The PDK used here is IHP SG13G2 with a modified .lib file: the timing, capacitance and power values were changed, while the .lef, .gds and wire RC files are unchanged. All results below are for the modified .lib, and differ from what the original PDK gives.

$ cat src/rtl/uart_tx_arbiter_if.sv
// Handshake bundle between the requesters, the UART transmitter port and uart_tx_arbiter.
// master = arbiter side, slave = requester/UART environment side.
interface uart_tx_arbiter_if #(
  parameter int NUM_REQ = 4
);
  logic [NUM_REQ-1:0]   req_valid;
  logic [NUM_REQ*8-1:0] req_data;
  logic [NUM_REQ-1:0]   req_last;
  logic [NUM_REQ-1:0]   req_ready;
  logic                 tx_start;
  logic [7:0]           tx_data;
  logic                 tx_busy;

  modport master (
    input  req_valid, req_data, req_last, tx_busy,
    output req_ready, tx_start, tx_data
  );

  modport slave (
    output req_valid, req_data, req_last, tx_busy,
    input  req_ready, tx_start, tx_data
  );
endinterface

$ cat src/rtl/uart_tx_arbiter.sv
// Round-robin, packet-granular arbiter sharing one byte-wide UART transmitter among NUM_REQ requesters.
// Optional header byte {4'hA, grant_id} before each packet when UART_ARB_HEADER_EN is defined.
module uart_tx_arbiter #(
  parameter int NUM_REQ        = 4,
  parameter int TIMEOUT_CYCLES = 1000000
) (
  input  logic                       clk,
  input  logic                       rst_n,
  uart_tx_arbiter_if.master          bus,
  output logic                       grant_active,
  output logic [$clog2(NUM_REQ)-1:0] grant_id,
  output logic                       timeout_err
);
  // state     | meaning
  // IDLE      | no packet in progress, scanning requests from ptr
  // HDR       | offering the header byte to the UART (header builds only)
  // LOAD      | offering the granted requester's byte to the UART
  // WAIT_BUSY | byte started, waiting for tx_busy to rise
  // WAIT_DONE | waiting for tx_busy to fall, then next byte or release

  localparam int GW = $clog2(NUM_REQ);
  localparam int TW = $clog2(TIMEOUT_CYCLES + 1);
  localparam logic [GW-1:0] LAST_ID = GW'(NUM_REQ - 1);
  localparam logic [TW-1:0] TMO_MAX = TW'(TIMEOUT_CYCLES);
  localparam logic [TW-1:0] TMO_HIT = TW'(TIMEOUT_CYCLES - 1);

  typedef enum logic [2:0] {
    ST_IDLE      = 3'd0,
`ifdef UART_ARB_HEADER_EN
    ST_HDR       = 3'd1,
`endif
    ST_LOAD      = 3'd2,
    ST_WAIT_BUSY = 3'd3,
    ST_WAIT_DONE = 3'd4
  } state_t;

  state_t          state, state_nxt;
  logic [GW-1:0]   ptr;
  logic [GW-1:0]   next_id;
  logic            last_q;
  logic [TW-1:0]   tmo_cnt;

  logic [NUM_REQ-1:0] rot;
  logic               scan_hit;
  logic [GW-1:0]      scan_off;
  logic [GW:0]        scan_sum;
  logic [GW-1:0]      scan_id;

  logic       sel_valid;
  logic       sel_last;
  logic [7:0] sel_data;
  logic       accept;
  logic       timeout_hit;
  logic       pkt_done;

  // Rotate so that bit k is requester (ptr+k) mod NUM_REQ; first set bit wins.
  assign rot = NUM_REQ'({bus.req_valid, bus.req_valid} >> ptr);

  always_comb begin
    scan_hit = 1'b0;
    scan_off = '0;
    for (int k = NUM_REQ - 1; k >= 0; k--) begin
      if (rot[k]) begin
        scan_hit = 1'b1;
        scan_off = GW'(k);
      end
    end
  end

  assign scan_sum = {1'b0, ptr} + {1'b0, scan_off};
  assign scan_id  = (scan_sum >= (GW+1)'(NUM_REQ)) ? GW'(scan_sum - (GW+1)'(NUM_REQ))
                                                   : GW'(scan_sum);

  always_comb begin
    sel_valid = 1'b0;
    sel_last  = 1'b0;
    sel_data  = 8'h00;
    for (int i = 0; i < NUM_REQ; i++) begin
      if (grant_id == GW'(i)) begin
        sel_valid = bus.req_valid[i];
        sel_last  = bus.req_last[i];
        sel_data  = bus.req_data[8*i +: 8];
      end
    end
  end

  assign next_id     = (grant_id == LAST_ID) ? '0 : grant_id + 1'b1;
  assign accept      = (state == ST_LOAD) && sel_valid && !bus.tx_busy;
  // A byte offered on the terminal cycle is accepted instead of timing out.
  assign timeout_hit = (state == ST_LOAD) && !sel_valid && (tmo_cnt >= TMO_HIT);
  assign pkt_done    = (state == ST_WAIT_DONE) && !bus.tx_busy && last_q;

  always_ff @(posedge clk or negedge rst_n) begin
    if (!rst_n) state <= ST_IDLE;
    else        state <= state_nxt;
  end

  always_comb begin
    state_nxt = state;
    case (state)
      ST_IDLE: begin
        if (scan_hit) begin
`ifdef UART_ARB_HEADER_EN
          state_nxt = ST_HDR;
`else
          state_nxt = ST_LOAD;
`endif
        end
      end
`ifdef UART_ARB_HEADER_EN
      ST_HDR:       if (!bus.tx_busy) state_nxt = ST_WAIT_BUSY;
`endif
      ST_LOAD: begin
        if (accept)           state_nxt = ST_WAIT_BUSY;
        else if (timeout_hit) state_nxt = ST_IDLE;
      end
      ST_WAIT_BUSY: if (bus.tx_busy) state_nxt = ST_WAIT_DONE;
      ST_WAIT_DONE: if (!bus.tx_busy) state_nxt = last_q ? ST_IDLE : ST_LOAD;
      default:      state_nxt = ST_IDLE;
    endcase
  end

  always_comb begin
    bus.tx_start  = 1'b0;
    bus.tx_data   = 8'h00;
    bus.req_ready = '0;
    case (state)
      ST_LOAD: begin
        if (accept) begin
          bus.tx_start  = 1'b1;
          bus.tx_data   = sel_data;
          bus.req_ready = NUM_REQ'(1) << grant_id;
        end
      end
`ifdef UART_ARB_HEADER_EN
      ST_HDR: begin
        if (!bus.tx_busy) begin
          bus.tx_start = 1'b1;
          bus.tx_data  = {4'hA, 4'(grant_id)};
        end
      end
`endif
      default: ;
    endcase
  end

  assign grant_active = (state != ST_IDLE);

  // last_q starts each packet cleared so a header byte always returns to LOAD.
  always_ff @(posedge clk or negedge rst_n) begin
    if (!rst_n) begin
      ptr         <= '0;
      grant_id    <= '0;
      last_q      <= 1'b0;
      tmo_cnt     <= '0;
      timeout_err <= 1'b0;
    end else begin
      timeout_err <= timeout_hit;
      if (state == ST_IDLE && scan_hit) begin
        grant_id <= scan_id;
        last_q   <= 1'b0;
      end else if (accept) begin
        last_q <= sel_last;
      end
      if (pkt_done || timeout_hit) ptr <= next_id;
      if (state != ST_LOAD || accept)          tmo_cnt <= '0;
      else if (!sel_valid && tmo_cnt != TMO_MAX) tmo_cnt <= tmo_cnt + 1'b1;
    end
  end
endmodule

$ cat src/flat_wrapper.sv
// flat-port wrapper written by rule: the top's interface ports become plain ports
module uart_tx_arbiter_flat 
#(
  parameter int NUM_REQ        = 4,
  parameter int TIMEOUT_CYCLES = 1000000
)
  (clk, rst_n, grant_active, grant_id, timeout_err, bus_req_valid, bus_req_data, bus_req_last, bus_tx_busy, bus_req_ready, bus_tx_start, bus_tx_data);
  uart_tx_arbiter_if #(.NUM_REQ(NUM_REQ)) bus_i ();
  input  logic clk;
  input  logic rst_n;
  output logic grant_active;
  output logic [$clog2(NUM_REQ)-1:0] grant_id;
  output logic timeout_err;
  input wire logic [$bits(bus_i.req_valid)-1:0] bus_req_valid;
  input wire logic [$bits(bus_i.req_data)-1:0] bus_req_data;
  input wire logic [$bits(bus_i.req_last)-1:0] bus_req_last;
  input wire logic [$bits(bus_i.tx_busy)-1:0] bus_tx_busy;
  output wire logic [$bits(bus_i.req_ready)-1:0] bus_req_ready;
  output wire logic [$bits(bus_i.tx_start)-1:0] bus_tx_start;
  output wire logic [$bits(bus_i.tx_data)-1:0] bus_tx_data;
  assign bus_i.req_valid = bus_req_valid;
  assign bus_i.req_data = bus_req_data;
  assign bus_i.req_last = bus_req_last;
  assign bus_i.tx_busy = bus_tx_busy;
  assign bus_req_ready = bus_i.req_ready;
  assign bus_tx_start = bus_i.tx_start;
  assign bus_tx_data = bus_i.tx_data;
  uart_tx_arbiter #(.NUM_REQ(NUM_REQ), .TIMEOUT_CYCLES(TIMEOUT_CYCLES)) u_core (.clk(clk), .rst_n(rst_n), .bus(bus_i), .grant_active(grant_active), .grant_id(grant_id), .timeout_err(timeout_err));
endmodule
$ cat config.mk
export PLATFORM = ihp-sg13g2
export DESIGN_NAME = uart_tx_arbiter_flat
export DESIGN_NICKNAME = d
export VERILOG_FILES = /design/src/rtl/uart_tx_arbiter_if.sv /design/src/rtl/uart_tx_arbiter.sv /design/src/flat_wrapper.sv
export SDC_FILE = /design/constraint.sdc
export NUM_CORES = 1
export LEC_CHECK = 0
export BUFFER_PORTS_ARGS = -buffer_cell sg13g2_buf_2
export CAP_MARGIN = 20
export CORE_AREA = 18 18 87 124
export CTS_CLUSTER_SIZE = 6
export DETAILED_ROUTE_END_ITERATION = 7
export DIE_AREA = 0 0 105 142
export GPL_TIMING_DRIVEN = 0
export LIB_FILES = /design/modified/sg13g2_stdcell_typ_1p20V_25C.lib
export PLACE_DENSITY = 0.85
export SETUP_SLACK_MARGIN = 0.5
export SLEW_MARGIN = 20
export SYNTH_ARGS = -nofsm -noshare
export SYNTH_HDL_FRONTEND = slang
export SYNTH_SLANG_ARGS = --single-unit
$ cat constraint.sdc
create_clock -name clk -period 1.2 [get_ports clk]
set_input_delay 0 -clock clk [delete_from_list [all_inputs] [get_ports clk]]
set_output_delay 0 -clock clk [all_outputs]
set_load 0.005 [all_outputs]
$ cat ihp-sg13g2_excerpts/config.mk
# Some lines of ihp-sg13g2/config.mk
# The design's config.mk overrides what is set with ?=.
export DONT_USE_CELLS += \
sg13g2_lgcp_1 \
sg13g2_sighold \
sg13g2_slgcp_1 \
sg13g2_dfrbp_2
export MIN_ROUTING_LAYER    ?= Metal2
export MAX_ROUTING_LAYER    ?= Metal5
$ cat ihp-sg13g2_excerpts/tech.lef
# Some lines of ihp-sg13g2/lef/sg13g2_tech.lef
LAYER Metal1
  TYPE ROUTING ;
  DIRECTION HORIZONTAL ;
  PITCH 0.42 ;
  WIDTH 0.16 ;
END Metal1
LAYER Metal2
  TYPE ROUTING ;
  DIRECTION VERTICAL ;
  PITCH 0.48 ;
  WIDTH 0.20 ;
END Metal2
LAYER Metal3
  TYPE ROUTING ;
  DIRECTION HORIZONTAL ;
  PITCH 0.42 ;
  WIDTH 0.20 ;
END Metal3
LAYER Metal4
  TYPE ROUTING ;
  DIRECTION VERTICAL ;
  PITCH 0.48 ;
  WIDTH 0.20 ;
END Metal4
LAYER Metal5
  TYPE ROUTING ;
  DIRECTION HORIZONTAL ;
  PITCH 0.42 ;
  WIDTH 0.20 ;
END Metal5
# Some lines of ihp-sg13g2/lef/sg13g2_stdcell.lef
SITE CoreSite
  CLASS CORE ;
  SIZE 0.48 BY 3.78 ;
END CoreSite
$ cat ihp-sg13g2_excerpts/setRC.tcl
# Some lines of ihp-sg13g2/setRC.tcl
# kohm/um and pF/um, for estimates until the routed wires are extracted.
set_layer_rc -layer Metal2 -resistance 2.53519E-03 -capacitance 1.69121E-04
set_layer_rc -layer Metal3 -resistance 1.54329E-03 -capacitance 1.82832E-04
set_layer_rc -layer Metal4 -resistance 6.31424E-04 -capacitance 1.66454E-04
set_layer_rc -layer Metal5 -resistance 6.84051E-04 -capacitance 8.57431E-05
set_wire_rc -signal -resistance 2.07259E-03 -capacitance 1.73072E-04
set_wire_rc -clock -resistance 2.48603E-03 -capacitance 1.44812E-04
$ cat ihp-sg13g2_excerpts/modified/cells.lib
/* modified .lib: these are not the original PDK's values */
/* Excerpt of the modified library that the flow read. It holds, for a selection of cell families,
   the type with the most total area after synthesis of the first run. It also covers part of the
   worst setup path after layout of the first run. Delay tables are given for some arcs of that
   path, cut to the rows and columns near its slews and loads. Of an arc's conditions, only those
   that set its delay on the path are kept. Further tables are examples, with their first few index
   points only. Other cells, attributes and tables are omitted. */
/* /design/modified/sg13g2_stdcell_typ_1p20V_25C.lib (modified) */
library (sg13g2_stdcell_typ_1p20V_25C) {
  delay_model : table_lookup;
  capacitive_load_unit (1,pf);
  leakage_power_unit : "1pW";
  time_unit : "1ns";
  voltage_unit : "1V";
  input_threshold_pct_fall : 50;
  input_threshold_pct_rise : 50;
  nom_voltage : 1.2;
  output_threshold_pct_fall : 50;
  output_threshold_pct_rise : 50;
  slew_lower_threshold_pct_fall : 20;
  slew_lower_threshold_pct_rise : 20;
  slew_upper_threshold_pct_fall : 80;
  slew_upper_threshold_pct_rise : 80;
  power_lut_template (POWER_7x7ds1) {
    variable_1 : input_transition_time;
    variable_2 : total_output_net_capacitance;
  }
  lu_table_template (TIMING_DELAY_7x7ds1) {
    variable_1 : input_net_transition;
    variable_2 : total_output_net_capacitance;
  }
  power_lut_template (passive_POWER_7x1ds1) {
    variable_1 : input_transition_time;
  }
  cell (sg13g2_a21oi_1) {
    area : 9.072;
    cell_leakage_power : 69.831;
    pin (Y) {
      direction : "output";
      function : "!((A1*A2)+B1)";
    }
    pin (A1) {
      direction : "input";
      capacitance : 0.00220016;
    }
    pin (A2) {
      direction : "input";
      capacitance : 0.00222613;
    }
    pin (B1) {
      direction : "input";
      capacitance : 0.00210115;
    }
  }
  cell (sg13g2_a22oi_1) {
    area : 10.8486;
    pin (Y) {
      direction : "output";
      function : "!((A1*A2)+(B1*B2))";
      timing () {
        related_pin : "A1";
        timing_sense : negative_unate;
        timing_type : combinational;
        when : "(A2 * B1)";
        cell_rise (TIMING_DELAY_7x7ds1) {
          index_1 ("0.0186, 0.0966");
          index_2 ("0.001, 0.0234");
          values ( \
            "0.0389342, 0.133596", \
            "0.0590602, 0.157576" \
          );
        }
      }
    }
    pin (A1) {
      direction : "input";
      capacitance : 0.00226564;
    }
    pin (A2) {
      direction : "input";
      capacitance : 0.00225985;
    }
    pin (B1) {
      direction : "input";
      capacitance : 0.00221765;
    }
    pin (B2) {
      direction : "input";
      capacitance : 0.00220123;
    }
  }
  cell (sg13g2_and2_1) {
    area : 9.072;
    cell_leakage_power : 177.517;
    pin (X) {
      direction : "output";
      function : "(A*B)";
      timing () {
        related_pin : "A";
        timing_sense : positive_unate;
        timing_type : combinational;
        cell_rise (TIMING_DELAY_7x7ds1) {
          index_1 ("0.0186, 0.0966, 0.174");
          index_2 ("0.001, 0.0234");
          values ( \
            "0.0490601, 0.0999607", \
            "0.0728805, 0.124501", \
            "0.0885121, 0.140744" \
          );
        }
      }
    }
    pin (A) {
      direction : "input";
      capacitance : 0.00256799;
    }
    pin (B) {
      direction : "input";
      capacitance : 0.00256148;
    }
  }
  cell (sg13g2_buf_1) {
    area : 7.2576;
    cell_leakage_power : 97.079;
    pin (X) {
      direction : "output";
      function : "A";
    }
    pin (A) {
      direction : "input";
      capacitance : 0.00194652;
    }
  }
  cell (sg13g2_buf_16) {
    area : 45.36;
    pin (X) {
      direction : "output";
      function : "A";
      timing () {
        related_pin : "A";
        timing_sense : positive_unate;
        timing_type : combinational;
        cell_rise (TIMING_DELAY_7x7ds1) {
          index_1 ("0.0186, 0.0966");
          index_2 ("0.001, 0.3744");
          values ( \
            "0.0621263, 0.144236", \
            "0.103907, 0.187341" \
          );
        }
        cell_fall (TIMING_DELAY_7x7ds1) {
          index_1 ("0.0186, 0.0966");
          index_2 ("0.001, 0.3744");
          values ( \
            "0.0700664, 0.143812", \
            "0.111174, 0.186356" \
          );
        }
      }
    }
    pin (A) {
      direction : "input";
      capacitance : 0.0146629;
    }
  }
  cell (sg13g2_dfrbpq_1) {
    area : 48.9888;
    cell_leakage_power : 393.097;
    pin (Q) {
      direction : "output";
      function : "IQ";
    }
    pin (CLK) {
      direction : "input";
      capacitance : 0.00252041;
      internal_power () {
        rise_power (passive_POWER_7x1ds1) {
          index_1 ("0.0186, 0.0966");
          values ( \
            "0.0180063, 0.0173766" \
          );
        }
      }
    }
    pin (D) {
      direction : "input";
      capacitance : 0.00129185;
    }
    pin (RESET_B) {
      direction : "input";
      capacitance : 0.00462886;
    }
    ff (IQ,IQN) {
      clear : "RESET_B'";
      clocked_on : "CLK";
      next_state : "D";
    }
  }
  cell (sg13g2_dfrbpq_2) {
    area : 50.8032;
    pin (Q) {
      direction : "output";
      function : "IQ";
      timing () {
        related_pin : "CLK";
        timing_sense : non_unate;
        timing_type : rising_edge;
        cell_rise (TIMING_DELAY_7x7ds1) {
          index_1 ("0.0186, 0.0966");
          index_2 ("0.001, 0.0468");
          values ( \
            "0.113886, 0.162687", \
            "0.139419, 0.188214" \
          );
        }
      }
    }
    pin (CLK) {
      direction : "input";
      capacitance : 0.00252894;
    }
    pin (D) {
      direction : "input";
      capacitance : 0.00129518;
    }
    pin (RESET_B) {
      direction : "input";
      capacitance : 0.00466896;
    }
    ff (IQ,IQN) {
      clear : "RESET_B'";
      clocked_on : "CLK";
      next_state : "D";
    }
  }
  cell (sg13g2_inv_1) {
    area : 5.4432;
    cell_leakage_power : 78.124;
    pin (Y) {
      direction : "output";
      function : "!(A)";
      timing () {
        related_pin : "A";
        timing_sense : negative_unate;
        timing_type : combinational;
        cell_rise (TIMING_DELAY_7x7ds1) {
          index_1 ("0.0186, 0.0966");
          index_2 ("0.001, 0.0234, 0.039");
          values ( \
            "0.0255002, 0.105272, 0.15889", \
            "0.0493934, 0.15795, 0.213704" \
          );
        }
      }
    }
    pin (A) {
      direction : "input";
      capacitance : 0.00229396;
    }
  }
  cell (sg13g2_mux2_1) {
    area : 18.144;
    pin (X) {
      direction : "output";
      function : "(!S*A0)+(S*A1)";
      timing () {
        related_pin : "S";
        timing_sense : negative_unate;
        timing_type : combinational;
        when : "(A0 * !A1)";
        cell_fall (TIMING_DELAY_7x7ds1) {
          index_1 ("0.0966, 0.174");
          index_2 ("0.001, 0.0234, 0.039");
          values ( \
            "0.159953, 0.221337, 0.255049", \
            "0.179737, 0.241012, 0.274862" \
          );
        }
      }
    }
    pin (A0) {
      direction : "input";
      capacitance : 0.00275274;
    }
    pin (A1) {
      direction : "input";
      capacitance : 0.00285576;
    }
    pin (S) {
      direction : "input";
      capacitance : 0.00499981;
    }
  }
  cell (sg13g2_mux4_1) {
    area : 38.1024;
    cell_leakage_power : 297.584;
    pin (X) {
      direction : "output";
      function : "(A0*(!S0*!S1))+(A1*(S0*!S1))+(A2*(!S0*S1))+(A3*(S0*S1))";
      timing () {
        related_pin : "S0";
        timing_sense : negative_unate;
        timing_type : combinational;
        when : "(A2 * !A3 * S1)";
        cell_fall (TIMING_DELAY_7x7ds1) {
          index_1 ("0.0186, 0.0966");
          index_2 ("0.001, 0.0234");
          values ( \
            "0.181197, 0.256474", \
            "0.218018, 0.293165" \
          );
        }
      }
      internal_power () {
        related_pin : "S1";
        rise_power (POWER_7x7ds1) {
          index_1 ("0.0186, 0.0966");
          index_2 ("0.001, 0.0234, 0.039");
          values ( \
            "0.0106342, 0.011062, 0.0111274", \
            "0.0110537, 0.0115719, 0.011606" \
          );
        }
      }
    }
    pin (A0) {
      direction : "input";
      capacitance : 0.00275458;
    }
    pin (A1) {
      direction : "input";
      capacitance : 0.00273214;
    }
    pin (A2) {
      direction : "input";
      capacitance : 0.00275324;
    }
    pin (A3) {
      direction : "input";
      capacitance : 0.00281438;
    }
    pin (S0) {
      direction : "input";
      capacitance : 0.00816629;
    }
    pin (S1) {
      direction : "input";
      capacitance : 0.00496787;
    }
  }
  cell (sg13g2_nand3_1) {
    area : 9.072;
    cell_leakage_power : 88.0566;
    pin (Y) {
      direction : "output";
      function : "!(A*B*C)";
      timing () {
        related_pin : "A";
        timing_sense : negative_unate;
        timing_type : combinational;
        cell_rise (TIMING_DELAY_7x7ds1) {
          index_1 ("0.0186, 0.0966");
          index_2 ("0.001, 0.0234");
          values ( \
            "0.0271557, 0.0947504", \
            "0.0522519, 0.14031" \
          );
        }
      }
    }
    pin (A) {
      direction : "input";
      capacitance : 0.00201584;
    }
    pin (B) {
      direction : "input";
      capacitance : 0.00210664;
    }
    pin (C) {
      direction : "input";
      capacitance : 0.00208542;
    }
  }
  cell (sg13g2_nor2_1) {
    area : 7.2576;
    cell_leakage_power : 57.2172;
    pin (Y) {
      direction : "output";
      function : "!(A+B)";
      timing () {
        related_pin : "A";
        timing_sense : negative_unate;
        timing_type : combinational;
        cell_rise (TIMING_DELAY_7x7ds1) {
          index_1 ("0.0186, 0.0966, 0.174");
          index_2 ("0.001, 0.0234");
          values ( \
            "0.0440453, 0.181563", \
            "0.0688911, 0.214242", \
            "0.0823914, 0.242756" \
          );
        }
      }
      internal_power () {
        related_pin : "B";
        rise_power (POWER_7x7ds1) {
          index_1 ("0.0186, 0.0966, 0.174");
          index_2 ("0.001, 0.0234, 0.039");
          values ( \
            "0.00225438, 0.00267604, 0.00267857", \
            "0.00217019, 0.00242041, 0.00245625", \
            "0.00232571, 0.00239808, 0.0024173" \
          );
        }
      }
    }
    pin (A) {
      direction : "input";
      capacitance : 0.00310149;
    }
    pin (B) {
      direction : "input";
      capacitance : 0.00297744;
    }
  }
  cell (sg13g2_o21ai_1) {
    area : 9.072;
    cell_leakage_power : 162.099;
    pin (Y) {
      direction : "output";
      function : "!((A1+A2)*B1)";
      timing () {
        related_pin : "A1";
        timing_sense : negative_unate;
        timing_type : combinational;
        cell_rise (TIMING_DELAY_7x7ds1) {
          index_1 ("0.0186, 0.0966, 0.174");
          index_2 ("0.001, 0.0234");
          values ( \
            "0.0701836, 0.234808", \
            "0.100116, 0.268834", \
            "0.119578, 0.297953" \
          );
        }
      }
    }
    pin (A1) {
      direction : "input";
      capacitance : 0.00225894;
    }
    pin (A2) {
      direction : "input";
      capacitance : 0.0022382;
    }
    pin (B1) {
      direction : "input";
      capacitance : 0.00215045;
    }
  }
  cell (sg13g2_or3_1) {
    area : 12.7008;
    pin (X) {
      direction : "output";
      function : "(A+B+C)";
      timing () {
        related_pin : "A";
        timing_sense : positive_unate;
        timing_type : combinational;
        cell_fall (TIMING_DELAY_7x7ds1) {
          index_1 ("0.0186, 0.0966");
          index_2 ("0.001, 0.0234");
          values ( \
            "0.148921, 0.232858", \
            "0.17917, 0.263281" \
          );
        }
      }
    }
    pin (A) {
      direction : "input";
      capacitance : 0.00176408;
    }
    pin (B) {
      direction : "input";
      capacitance : 0.00171879;
    }
    pin (C) {
      direction : "input";
      capacitance : 0.00163409;
    }
  }
  cell (sg13g2_or4_1) {
    area : 14.5152;
    cell_leakage_power : 114.18;
    pin (X) {
      direction : "output";
      function : "(A+B+C+D)";
    }
    pin (A) {
      direction : "input";
      capacitance : 0.00175974;
    }
    pin (B) {
      direction : "input";
      capacitance : 0.00169806;
    }
    pin (C) {
      direction : "input";
      capacitance : 0.00167579;
    }
    pin (D) {
      direction : "input";
      capacitance : 0.00161996;
    }
  }
  cell (sg13g2_xnor2_1) {
    area : 14.5152;
    cell_leakage_power : 161.657;
    pin (Y) {
      direction : "output";
      function : "!(A^B)";
      timing () {
        related_pin : "A";
        timing_sense : non_unate;
        timing_type : combinational;
        cell_rise (TIMING_DELAY_7x7ds1) {
          index_1 ("0.0186, 0.0966");
          index_2 ("0.001, 0.0234");
          values ( \
            "0.0516763, 0.177094", \
            "0.0778409, 0.207654" \
          );
        }
      }
    }
    pin (A) {
      direction : "input";
      capacitance : 0.00404769;
    }
    pin (B) {
      direction : "input";
      capacitance : 0.00366358;
    }
  }
}
The following results are with the modified .lib, not the original.
# After elaboration in Yosys (flattened, before gate mapping)
# Cells that the tools add are included.
[totals]
register_bits = 29
latchBits = 0
mem_bits_rw = 0
rom_bits = 0
inputBits = 43
elab_cells = 83
n_memories = 0
[op_classes]
add_sub_neg = 4
mul = 0
div_mod_pow = 0
n_lt_le_gt_ge = 2
eq_ne = 12
shifts = 2
mux = 39
bitwise_logic = 0
reduce_logical = 18
[op_table]
columns = ["cell", "count"]
rows = [
  ["$mux W8", 6],
  ["$mux W20", 2],
  ["$add A20 B1 Y20 const B", 1],
  ["$ge A20 B20 Y1 const B", 1],
  ["$ne A20 B20 Y1 const B", 1],
  ["$mux W1", 16],
  ["$mux W3", 5],
  ["$mux W2", 7],
  ["$pmux W3 S4", 1],
  ["$logic_and A1 B1 Y1", 8],
  ["$mux W4", 2],
  ["$shr A8 B2 Y4", 1],
  ["$eq A3 B2 Y1 const B", 2],
  ["$eq A2 B2 Y1 const B", 2],
  ["$ne A2 B2 Y1 const B", 2],
  ["$reduce_and A4 Y1", 1],
  ["$reduce_bool A2 Y1", 2],
  ["$shl A1 B2 Y4 const A", 1],
  ["$add A2 B2 Y3", 1],
  ["$eq A3 B3 Y1 const B", 1],
  ["$ge A3 B3 Y1 const B", 1],
  ["$logic_not A3 Y1", 1],
  ["$ne A3 B1 Y1 const B", 1],
  ["$ne A3 B2 Y1 const B", 1],
  ["8 further kinds", 10],
]

# Logic depth before layout (Yosys ltp)
# Gate-level depths: netlist of the first run.
[logic_depth]
depth_word = 11
depth_mapped = 8
mapped_depth_nobuf = 6

# Worst setup path before layout of the first run
# OpenSTA, ideal clock, no wires.
[synth_path]
path_type = "register to register"
startpoint = "reg u_core.grant_id[0]"
endpoint = "reg u_core.ptr[0]"
setup_time_ps = 82
arrival_ps = 1023
t_required_ps = 1118
setup_slack_ps = 95
path_stages_with_launch = 7
period_less_slack_ps = 1105
path_cell_list = "dfrbpq_1 -> buf_4 -> mux4_1 -> buf_2 -> or3_1 -> a22oi_1 -> mux2_1"
[synth_via]
elab_chain_cells = 9
elab_cells_between_ends = 14
cone_classes = "add/sub (1); eq/ne (3); mux (5); reduce/logical (5)"
[synth_rtl]
columns = ["element", "line_no", "source"]
rows = [
  ["start, declared", "uart_tx_arbiter.sv:11", "output logic [$clog2(NUM_REQ)-1:0] grant_id,"],
  ["start signal, assigned", "uart_tx_arbiter.sv:160", "grant_id <= scan_id;"],
  ["$logic_not A2 Y1", "uart_tx_arbiter.sv:79", "if (grant_id == GW'(i)) begin"],
  ["$mux W1 (4 in a row)", "uart_tx_arbiter.sv:79", ""],
  ["$logic_not A1 Y1", "uart_tx_arbiter.sv:90", "assign timeout_hit = (state == ST_LOAD) && !sel_valid && (tmo_cnt >= TMO_HIT);"],
  ["$logic_and A1 B1 Y1 (2 in a row)", "uart_tx_arbiter.sv:90", ""],
  ["$logic_or A1 B1 Y1", "uart_tx_arbiter.sv:165", "if (pkt_done || timeout_hit) ptr <= next_id;"],
  ["end signal, assigned", "uart_tx_arbiter.sv:165", ""],
  ["end, declared", "uart_tx_arbiter.sv:38", "logic [GW-1:0] ptr;"],
]
# Several ways; a longest one is shown, not always the timed one.
# A chain may end at the register's enable or synchronous reset.

# Worst setup path in the final report of the first run
[layout_path]
startpoint = "reg u_core.grant_id[0]"
endpoint = "reg u_core.ptr[1]"
# Same word-level chain as after synthesis.

# Cells and area after synthesis of the first run, for the excerpt's cell types
[synth_cell_usage]
columns = ["lib_cell", "count", "area_um2"]
rows = [
  ["dfrbpq_1", 29, 1420.7],
  ["mux4_1", 10, 381.0],
  ["nor2_1", 23, 166.9],
  ["and2_1", 16, 145.2],
  ["a21oi_1", 15, 136.1],
  ["nand3_1", 13, 117.9],
  ["o21ai_1", 13, 117.9],
  ["mux2_1", 6, 108.9],
  ["inv_1", 15, 81.6],
  ["or4_1", 5, 72.6],
  ["xnor2_1", 5, 72.6],
  ["buf_1", 6, 43.5],
  ["a22oi_1", 3, 32.5],
  ["or3_1", 1, 12.7],
  ["other types (19)", 73, 780.2],
  ["total", 233, 3690.4],
]

# Worst setup path after layout of the first run, arc by arc
# Extracted parasitics: loads include the wires, and delays are computed at the effective capacitance, not at the whole load.
[layout_launch]
path_type = "register to register"
launch_clk_at_ns = 0.2423
[layout_path_arcs]
columns = ["lib_cell", "arc", "edges", "input_wire_delay_ns", "input_slew_ns", "load_pF", "cell_delay_ns"]
rows = [
  ["dfrbpq_2", "CLK to Q", "rise to rise", 0.0000, 0.0428, 0.0180, 0.1398],
  ["buf_16", "A to X", "rise to rise", 0.0002, 0.0334, 0.0194, 0.0741],
  ["buf_16", "A to X", "rise to rise", 0.0002, 0.0216, 0.0194, 0.0678],
  ["mux4_1", "S0 to X", "rise to fall", 0.0005, 0.0210, 0.0181, 0.2396],
  ["buf_1", "A to X", "fall to fall", 0.0003, 0.0808, 0.0081, 0.1073],
  ["buf_8", "A to X", "fall to fall", 0.0001, 0.0394, 0.0230, 0.0895],
  ["buf_16", "A to X", "fall to fall", 0.0006, 0.0271, 0.0408, 0.0823],
  ["or3_1", "A to X", "fall to fall", 0.0007, 0.0261, 0.0055, 0.1686],
  ["a22oi_1", "A1 to Y", "fall to rise", 0.0000, 0.0506, 0.0171, 0.1163],
  ["mux2_1", "S to X", "rise to fall", 0.0003, 0.1256, 0.0041, 0.1758],
]
[layout_capture]
arrival_ns = 1.5062
t_required_ns = 1.3608
setup_slack_ns = -0.1454

The following results are with the modified .lib, not the original.
==> flow_summary.rst, run 1 <==
.. list-table::
   :header-rows: 1

   * - Metric
     - Value
   * - Outcome
     - complete, but fails checks
   * - Violations in the final reports
     - negative setup slack
   * - Placed insts
     - 306
   * - Pin count of the biggest net entering global routing
     - 9
   * - Setup CP Type
     - flop to flop
   * - Number of buffers and inverters on the critical path
     - 5
   * - Area fraction of the dominant cell type after synthesis
     - about 38%
   * - Rel. slew slack
     - between 80% and 90%
   * - Maximum clock rate
     - between 700 and 800 MHz
   * - Detailed-route DRC error count
     - 0
   * - Largest fanout on the critical path
     - 6
   * - Overall Power
     - 5.61 mW
   * - FF/Latch Area
     - roughly 1400 µm²
   * - Multi-input logic area
     - ~2200 µm²
   * - Tightest Pin Transition
     - approximately 0.25 ns
   * - Setup repair after global routing missed its margin
     - yes
   * - Busiest layer in global routing
     - Metal2
   * - Metal2 Track Usage GR
     - approximately a quarter
   * - Leading cell types by count after synthesis
     - 29 x sg13g2_dfrbpq_1, 23 x sg13g2_nor2_1, 16 x sg13g2_and2_1
   * - Level count of the clock H-tree
     - 3
   * - Diodes inserted
     - 0
   * - Synthesized area divided by synthesized cell count
     - 15.8 µm²
   * - Number of global-route vias before repair
     - around 2100
   * - Ys flop type
     - sg13g2_dfrbpq_1
   * - Clk Tree Root Cell
     - sg13g2_buf_4
   * - Placed Instance Area
     - roughly 4400 µm²
   * - Routed wirelength normalized by instance count
     - ~26 µm
   * - Number of core rows
     - 27
   * - Number of buffers inserted during clock tree synthesis
     - 9
   * - Cell types with the largest area share after synthesis
     - sg13g2_dfrbpq_1 38%, sg13g2_mux4_1 10%, sg13g2_nor2_1 4.5%
   * - GPL Wtd Cong
     - around 0.47
   * - Starting utilization of the core area
     - 52.7%
   * - Pwr per Cell Area
     - ~1000 nW/µm²
   * - #FFs+latches synth
     - 29
   * - Number of warnings reported in the yosys synthesis log
     - 1
   * - Switching share of total power
     - approximately a fifth
   * - Final setup violation count
     - 33
   * - Sequential fraction of the synthesis area
     - 38.5%
   * - Tapcells inserted
     - 0
   * - Crit share post-route
     - 112%
   * - Antenna violations before repair
     - 0
   * - Global Route Metal4 Usage
     - less than 1%
   * - Fin area
     - about 5400 µm²
   * - Compound-cell area share of the yosys netlist
     - between 10% and 20%
   * - Iteration-0 DRC Markers
     - approximately 200
   * - Worst path required time
     - roughly 1.4 ns
   * - Class of the tightest hold or removal check
     - primary input to flop
   * - Post-detail-place hpwl
     - between 6000 and 7000 µm
   * - Antenna Nets Post-Route
     - 0
   * - Leakage power
     - 142 nW
   * - Non-filler cells, final
     - between 300 and 400
   * - Number of primary I/O pins
     - 60
   * - Main combinational cell family by area after synthesis
     - simple AND/OR/NAND/NOR gates
   * - Syn Nets
     - approximately 280
   * - Part of the total power dissipated in the clock network
     - 12.1%
   * - Clock tree from TritonCTS
     - built
   * - Share of power burned in combinational logic
     - between 40% and 50%
   * - Cells traversed along the worst timing path
     - buf_16, buf_16, mux4_1, buf_1, buf_8, buf_16, or3_1, a22oi_1, mux2_1
   * - Area growth, synth to finish
     - 45.4%
   * - Xor/xnor share of the synthesized area
     - a little under 4%
   * - Total Nets Final
     - 396
   * - Slack of the critical path
     - -0.145 ns
   * - Remaining global-route overflow
     - 0
   * - Clk Latency, worst-skew pair
     - ~0.24 ns
   * - GR Layer Usage Metal3
     - approximately an eighth
   * - IR drop worst, VDD
     - ~5.9 mV
   * - First-pass detailed-route iteration total
     - 4
   * - Min Hold Slack
     - between 0.01 and 0.015 ns
   * - Critical path launch point type
     - flop
   * - Core Area
     - between 7000 and 8000 µm²
   * - Total routing resource utilization after global routing
     - 8.96%
   * - Most common cell in the synthesized netlist
     - sg13g2_dfrbpq_1
   * - Library cell with the largest summed area after synthesis
     - sg13g2_dfrbpq_1
   * - Number of max-capacitance violations reported
     - 0
   * - First-pass GRT wire length
     - ~14000 µm
   * - Post-route minimum period
     - between 1 and 1.5 ns
   * - Die extent in x
     - about 110 µm
   * - Number of inserted filler cells in the final layout
     - ~300
   * - Mux cell area share after synthesis
     - between 10% and 20%
   * - Clock Skews
     - 0.00663 ns
   * - Largest buffer count on any clock path
     - 2
   * - Worst Setup End Kind
     - flop
   * - Final Routed Wirelength
     - approximately 9400 µm
   * - Clock Sink Count
     - 29
   * - Number of vias in the routed layout
     - 2218
   * - Clock transition at the register clock pins on the worst setup and hold paths after CTS
     - around 0.04 ns
   * - Max-fanout violation count
     - 0
   * - Sw Pwr
     - between 1 and 1.5 mW
   * - Sequential fraction of design power
     - 43.1%
   * - Via count normalized by instance count
     - 6.21
   * - Vert. Die Dim
     - between 100 and 150 µm
   * - Int Power
     - approximately 4.5 mW
   * - Worst path most repeated cell
     - sg13g2_buf_16
   * - Area fraction in and, or, nand and nor cells after synthesis
     - 27.4%
   * - Number of pins exceeding their max-slew limit in the final report
     - 0
   * - Cell family with the largest share of critical-path delay
     - buffers and inverters
   * - Post-synthesis cell type count
     - 33
   * - Stage delay of the slowest cell on the critical path
     - approximately 0.24 ns
   * - Post-Synthesis Cell Area
     - 3690 µm²
   * - Count of input and output buffers
     - just under 60
   * - Die area
     - 14900 µm²
   * - Worst endpoint data arrival time
     - ~1.5 ns
   * - Synthesized instance count
     - roughly 230
   * - Master of the slowest instance on the critical path
     - sg13g2_mux4_1
   * - Final hold violations
     - 0
   * - Fraction of final layout cells with drive strength greater than 1
     - 36.1%
## cells in the final DEF, fill, tap and decap left out, types with 7 or more instances in the layout
cell / synthesis / routed
sg13g2_buf_4: 2 / 12
sg13g2_a21o_1: 7 / 7
sg13g2_buf_2: 2 / 66
sg13g2_nand3_1: 13 / 13
sg13g2_nor2_1: 23 / 19
sg13g2_and2_1: 16 / 16
sg13g2_o21ai_1: 13 / 13
sg13g2_mux4_1: 10 / 10
sg13g2_inv_1: 15 / 17
sg13g2_dfrbpq_1: 29 / 24
sg13g2_buf_1: 6 / 31
sg13g2_buf_8: 1 / 15
sg13g2_nand2_1: 13 / 8
sg13g2_a21oi_1: 15 / 12
sg13g2_nor2b_1: 8 / 7
## path summary, 6_finish.rpt
check / from / endpoint / slack (ns) / cells after the start
min in group asynchronous: rst_n / u_core.grant_id[1]$_DFFE_PN0P_ / 0.13 / 2
worst min-delay path: bus_tx_busy / u_core.state[0]$_DFFE_PN0P_ / 0.01 / 3
worst max register to register: u_core.grant_id[0]$_DFFE_PN0P_ / u_core.ptr[1]$_DFFE_PN0P_ / -0.15 / 9
worst min register to register: u_core.last_q$_DFFE_PN0P_ / u_core.last_q$_DFFE_PN0P_ / 0.22 / 2
max in group asynchronous: rst_n / u_core.tmo_cnt[12]$_DFFE_PN0P_ / 0.70 / 3
worst max-delay path: u_core.grant_id[0]$_DFFE_PN0P_ / u_core.ptr[1]$_DFFE_PN0P_ / -0.15 / 9
## sequential cells by signal (all words and copies together) (netlist names)
register and cells:
u_core.timeout_err 1, u_core.last_q 1, u_core.tmo_cnt 20, u_core.grant_id 2, u_core.state 3, u_core.ptr 2
## per-layer routing
metal	wire length (µm)	vias up
Metal1	-	1116
Metal3	3800	91
Metal5	0	-
Metal4	435	0
Metal2	5200	1011
## kinds of logic (layout without fill, tap and decap cells)
logic type | count (synthesis) | in the layout
AND/OR/NAND/NOR | 110 | 110
flip-flops | 29 | 29
multiplexers | 16 | 16
buffers and inverters | 27 | 151
XOR/XNOR | 10 | 10
AO/OA/AOI/OAI | 41 | 41
## worst min-delay path: stages
cell and delay, ns:
sg13g2_buf_2 0.10, sg13g2_nor3_1 0.06, sg13g2_nor2b_1 0.07
## what timing repair did
| item | CTS | global route |
|---|---|---|
| resized for setup | 65 | 4 |
| hold buffers | 2 | 1 |
| setup buffers | 29 | 4 |
| setup endpoints to repair | 43 | 42 |
| hold endpoints to repair | 2 | 1 |
| pin swaps | 32 | 5 |
## stage by stage
stage / TNS [ns] / utilization [%] / setup WS [ns]
detailed placement: -9.71 / 62.9 / -0.455
global placement: 0 / 61.5 / 0.0435
floorplan: 0 / - / 0.172
finish: -2.44 / 76.6 / -0.145
CTS: -1.81 / 75.6 / -0.130
global route: -5.46 / 76.6 / -0.243
## power groups by stage
| stage | sequential, mW | combinational [mW] | clock, mW |
|---|---|---|---|
| after CTS | 2.42 | 2.40 | 0.687 |
| after global placement | 2.43 | 1.52 | 0 |
| after floorplan | 2.43 | 1.17 | 0 |
| after global routing | 2.42 | 2.64 | 0.733 |
| after detailed placement | 2.44 | 1.64 | 0 |
| final | 2.42 | 2.51 | 0.676 |
## cell type report
class | instances | share of cell area, %
inverters | 16 | 1.76
plain buffers | 11 | 3.62
clock inverters | 3 | 0.304
flip-flops and latches | 29 | 26.6
multi-input cells | 177 | 41.0
repair buffers | 109 | 23.9
clock buffers | 12 | 2.84
Power figures use the tool's default switching activity.
==> run 2, diff against run 1 <==
Settings changed: ABC_CLOCK_PERIOD_IN_PS from default to 1100, CORE_AREA 18 18 87 124 to 18 18 90 129, DIE_AREA 0 0 105 142 to 0 0 108 147, PLACE_DENSITY 0.85 to 0.82.
Clock period 1.2 ns to 1.1 ns, I/O delays scaled along.
The following results are with the modified .lib, not the original.
==> flow_summary.rst, run 2 (synthesis gave the netlist of run 1 again) <==
.. list-table::
   :header-rows: 1

   * - Metric
     - Value
   * - Number of flip-flops in the largest register
     - 20
   * - Total Nets Final
     - a little over 400
   * - Largest buffer count on any clock path
     - 2
   * - Clock Skews
     - roughly 0.0054 ns
   * - Master of the slowest instance on the critical path
     - sg13g2_mux4_1
   * - Clk Tree Root Cell
     - sg13g2_buf_4
   * - First-pass detailed-route iteration total
     - 4
   * - Cells traversed along the worst timing path
     - buf_16, buf_16, mux4_1, buf_2, buf_8, buf_16, buf_2, nor4_2, o21ai_1, xor2_1, nor2_1
   * - Number of vias in the routed layout
     - roughly 2300
   * - Sw Pwr
     - between 1 and 1.5 mW
   * - Antenna violations before repair
     - 0
   * - Number of pins exceeding their max-slew limit in the final report
     - 0
   * - Overall Power
     - roughly 6.4 mW
   * - Iteration-0 DRC Markers
     - a little under 200
   * - Number of global-route vias before repair
     - about 2100
   * - Worst path required time
     - approximately 1.3 ns
   * - Count of input and output buffers
     - 59
   * - Setup slack after placement
     - -0.508 ns
   * - Int Power
     - about 5.2 mW
   * - Final hold violations
     - 0
   * - Rel. slew slack
     - between 90% and 100%
   * - Level count of the clock H-tree
     - 3
   * - Regs by FF count
     - u_core.tmo_cnt (20), u_core.state (3)
   * - Number of cells on the worst hold path
     - 3
   * - Fraction of final layout cells with drive strength greater than 1
     - between 30% and 40%
   * - Clock Sink Count
     - 29
   * - Top library cells by usage in the layout, fill and taps aside
     - 68 x sg13g2_buf_2, 43 x sg13g2_buf_1, 26 x sg13g2_dfrbpq_1
   * - Stage delay of the slowest cell on the critical path
     - around 0.22 ns
   * - Number of inserted filler cells in the final layout
     - roughly 350
   * - Critical path launch point type
     - flop
   * - Number of core rows
     - 29
   * - Largest fanout on the critical path
     - 6
   * - Clk Latency, worst-skew pair
     - between 0.2 and 0.25 ns
   * - Switching share of total power
     - 18.9%
   * - Via count normalized by instance count
     - around 6.2
   * - Class of the tightest hold or removal check
     - primary input to flop
   * - Core Area
     - ~7800 µm²
   * - Final Routed Wirelength
     - 9930 µm
   * - Die extent in x
     - 108 µm
   * - Die area
     - around 16000 µm²
   * - Leading cell type in the layout, fill and taps excluded
     - sg13g2_buf_2
   * - Detailed-route DRC error count
     - 0
   * - IR drop worst, VDD
     - about 23 mV
   * - Worst Setup End Kind
     - flop
   * - Cell family with the largest share of critical-path delay
     - buffers and inverters
   * - Tapcells inserted
     - 0
   * - Setup repair after global routing missed its margin
     - yes
   * - Number of buffers inserted during clock tree synthesis
     - 9
   * - Area growth, synth to finish
     - 50.1%
   * - Slack of the critical path
     - -0.250 ns
   * - Multi-input logic area
     - ~2200 µm²
   * - Max-fanout violation count
     - 0
   * - Final setup violation count
     - 38
   * - Outcome
     - complete, but fails checks
   * - Antenna Nets Post-Route
     - 0
   * - Depth of the worst register-to-register path
     - 11
   * - Part of the total power dissipated in the clock network
     - a little under an eighth
   * - WP depth
     - 11
   * - Number of buffers and inverters on the critical path
     - 6
   * - Clock transition at the register clock pins on the worst setup and hold paths after CTS
     - around 0.040 ns
   * - Worst path most repeated cell
     - sg13g2_buf_16
   * - Crit share post-route
     - 123%
   * - Post-detail-place hpwl
     - 6890 µm
   * - Leakage power
     - 189 nW
   * - Maximum clock rate
     - around 740 MHz
   * - Tightest Pin Transition
     - about 0.25 ns
   * - Register containing the most flip-flops in the final layout
     - u_core.tmo_cnt
   * - Starting utilization of the core area
     - between 40% and 50%
   * - Number of max-capacitance violations reported
     - 0
   * - Post-Route Setup TNS
     - -6.22 ns
   * - Pin count of the biggest net entering global routing
     - 9
   * - Routed wirelength normalized by instance count
     - between 20 and 30 µm
   * - Vert. Die Dim
     - around 150 µm
   * - Setup CP Type
     - flop to flop
   * - Non-filler cells, final
     - between 300 and 400
   * - Remaining global-route overflow
     - 0
   * - Pwr per Cell Area
     - 1160 nW/µm²
   * - Number of primary I/O pins
     - 60
   * - Worst endpoint data arrival time
     - 1.50 ns
   * - GPL Wtd Cong
     - about 0.61
   * - Clock tree from TritonCTS
     - built
   * - Placed insts
     - between 300 and 400
   * - Post-route minimum period
     - 1.35 ns
   * - FF/Latch Area
     - 1430 µm²
   * - Total routing resource utilization after global routing
     - 8.36%
   * - Violations in the final reports
     - negative setup slack
   * - First-pass GRT wire length
     - about 14000 µm
   * - Min Hold Slack
     - 0.0438 ns
   * - Diodes inserted
     - 0
   * - Sequential fraction of design power
     - 41.2%
   * - Share of power burned in combinational logic
     - between 40% and 50%
## run 2: metrics by stage
step | utilization, % | cell area [µm²]
final | 70.7 | 5540
after global routing | 70.7 | 5540
after CTS | 67.2 | 5270
after detailed placement | 56.4 | 4420
after global placement | 55.1 | 4320
after floorplan | - | 3780
## run 2: per-layer routing
| metal | GRT usage [%] | up-vias | wire length [µm] |
|---|---|---|---|
| Metal3 | 11.1 | 104 | 3890 |
| Metal4 | 0.738 | 0 | 717 |
| Metal2 | 23.6 | 1045 | 5330 |
| Metal5 | 0 | - | 0 |
| Metal1 | - | 1140 | - |
## run 2: timing repair
action / 4_1_cts / 5_1_grt
hold buffers: 1 / 0
setup endpoints to repair: 43 / 43
resized for setup: 54 / 18
setup buffers: 37 / 12
pin swaps: 24 / 18
endpoints found under the hold margin: 1 / 0
## run 2: final cells by class
cell class	count	area share, %
Timing Repair Buffer	123	26.4
Sequential cell	29	25.7
Buffer	11	3.54
Clock buffer	12	2.75
Multi-Input combinational cell	177	39.6
Inverter	16	1.67
Clock inverter	3	0.295
## run 2: worst min-delay path, delay by kind of cell
family	cells	cell delay, ns
buffers and inverters	1	0.11
and+or+nand+nor	2	0.15
## run 2: path summary, 6_finish.rpt
| kind | start | endpoint | slack (ns) |
|---|---|---|---|
| max in group asynchronous | rst_n | u_core.tmo_cnt[7]$_DFFE_PN0P_ | 0.63 |
| worst min register to register | u_core.last_q$_DFFE_PN0P_ | u_core.last_q$_DFFE_PN0P_ | 0.22 |
| worst min-delay path | bus_tx_busy | u_core.state[0]$_DFFE_PN0P_ | 0.04 |
| min in group asynchronous | rst_n | u_core.ptr[0]$_DFFE_PN0P_ | 0.16 |
| worst max register to register | u_core.grant_id[0]$_DFFE_PN0P_ | u_core.tmo_cnt[7]$_DFFE_PN0P_ | -0.25 |
| worst max-delay path | u_core.grant_id[0]$_DFFE_PN0P_ | u_core.tmo_cnt[7]$_DFFE_PN0P_ | -0.25 |
## run 2: power groups by stage
stage	clock, mW	sequential (mW)	combinational [mW]
final	0.732	2.64	3.03
after CTS	0.741	2.63	2.60
after global placement	0	2.66	1.67
after global routing	0.796	2.65	3.19
after floorplan	0	2.65	1.28
after detailed placement	0	2.66	1.79
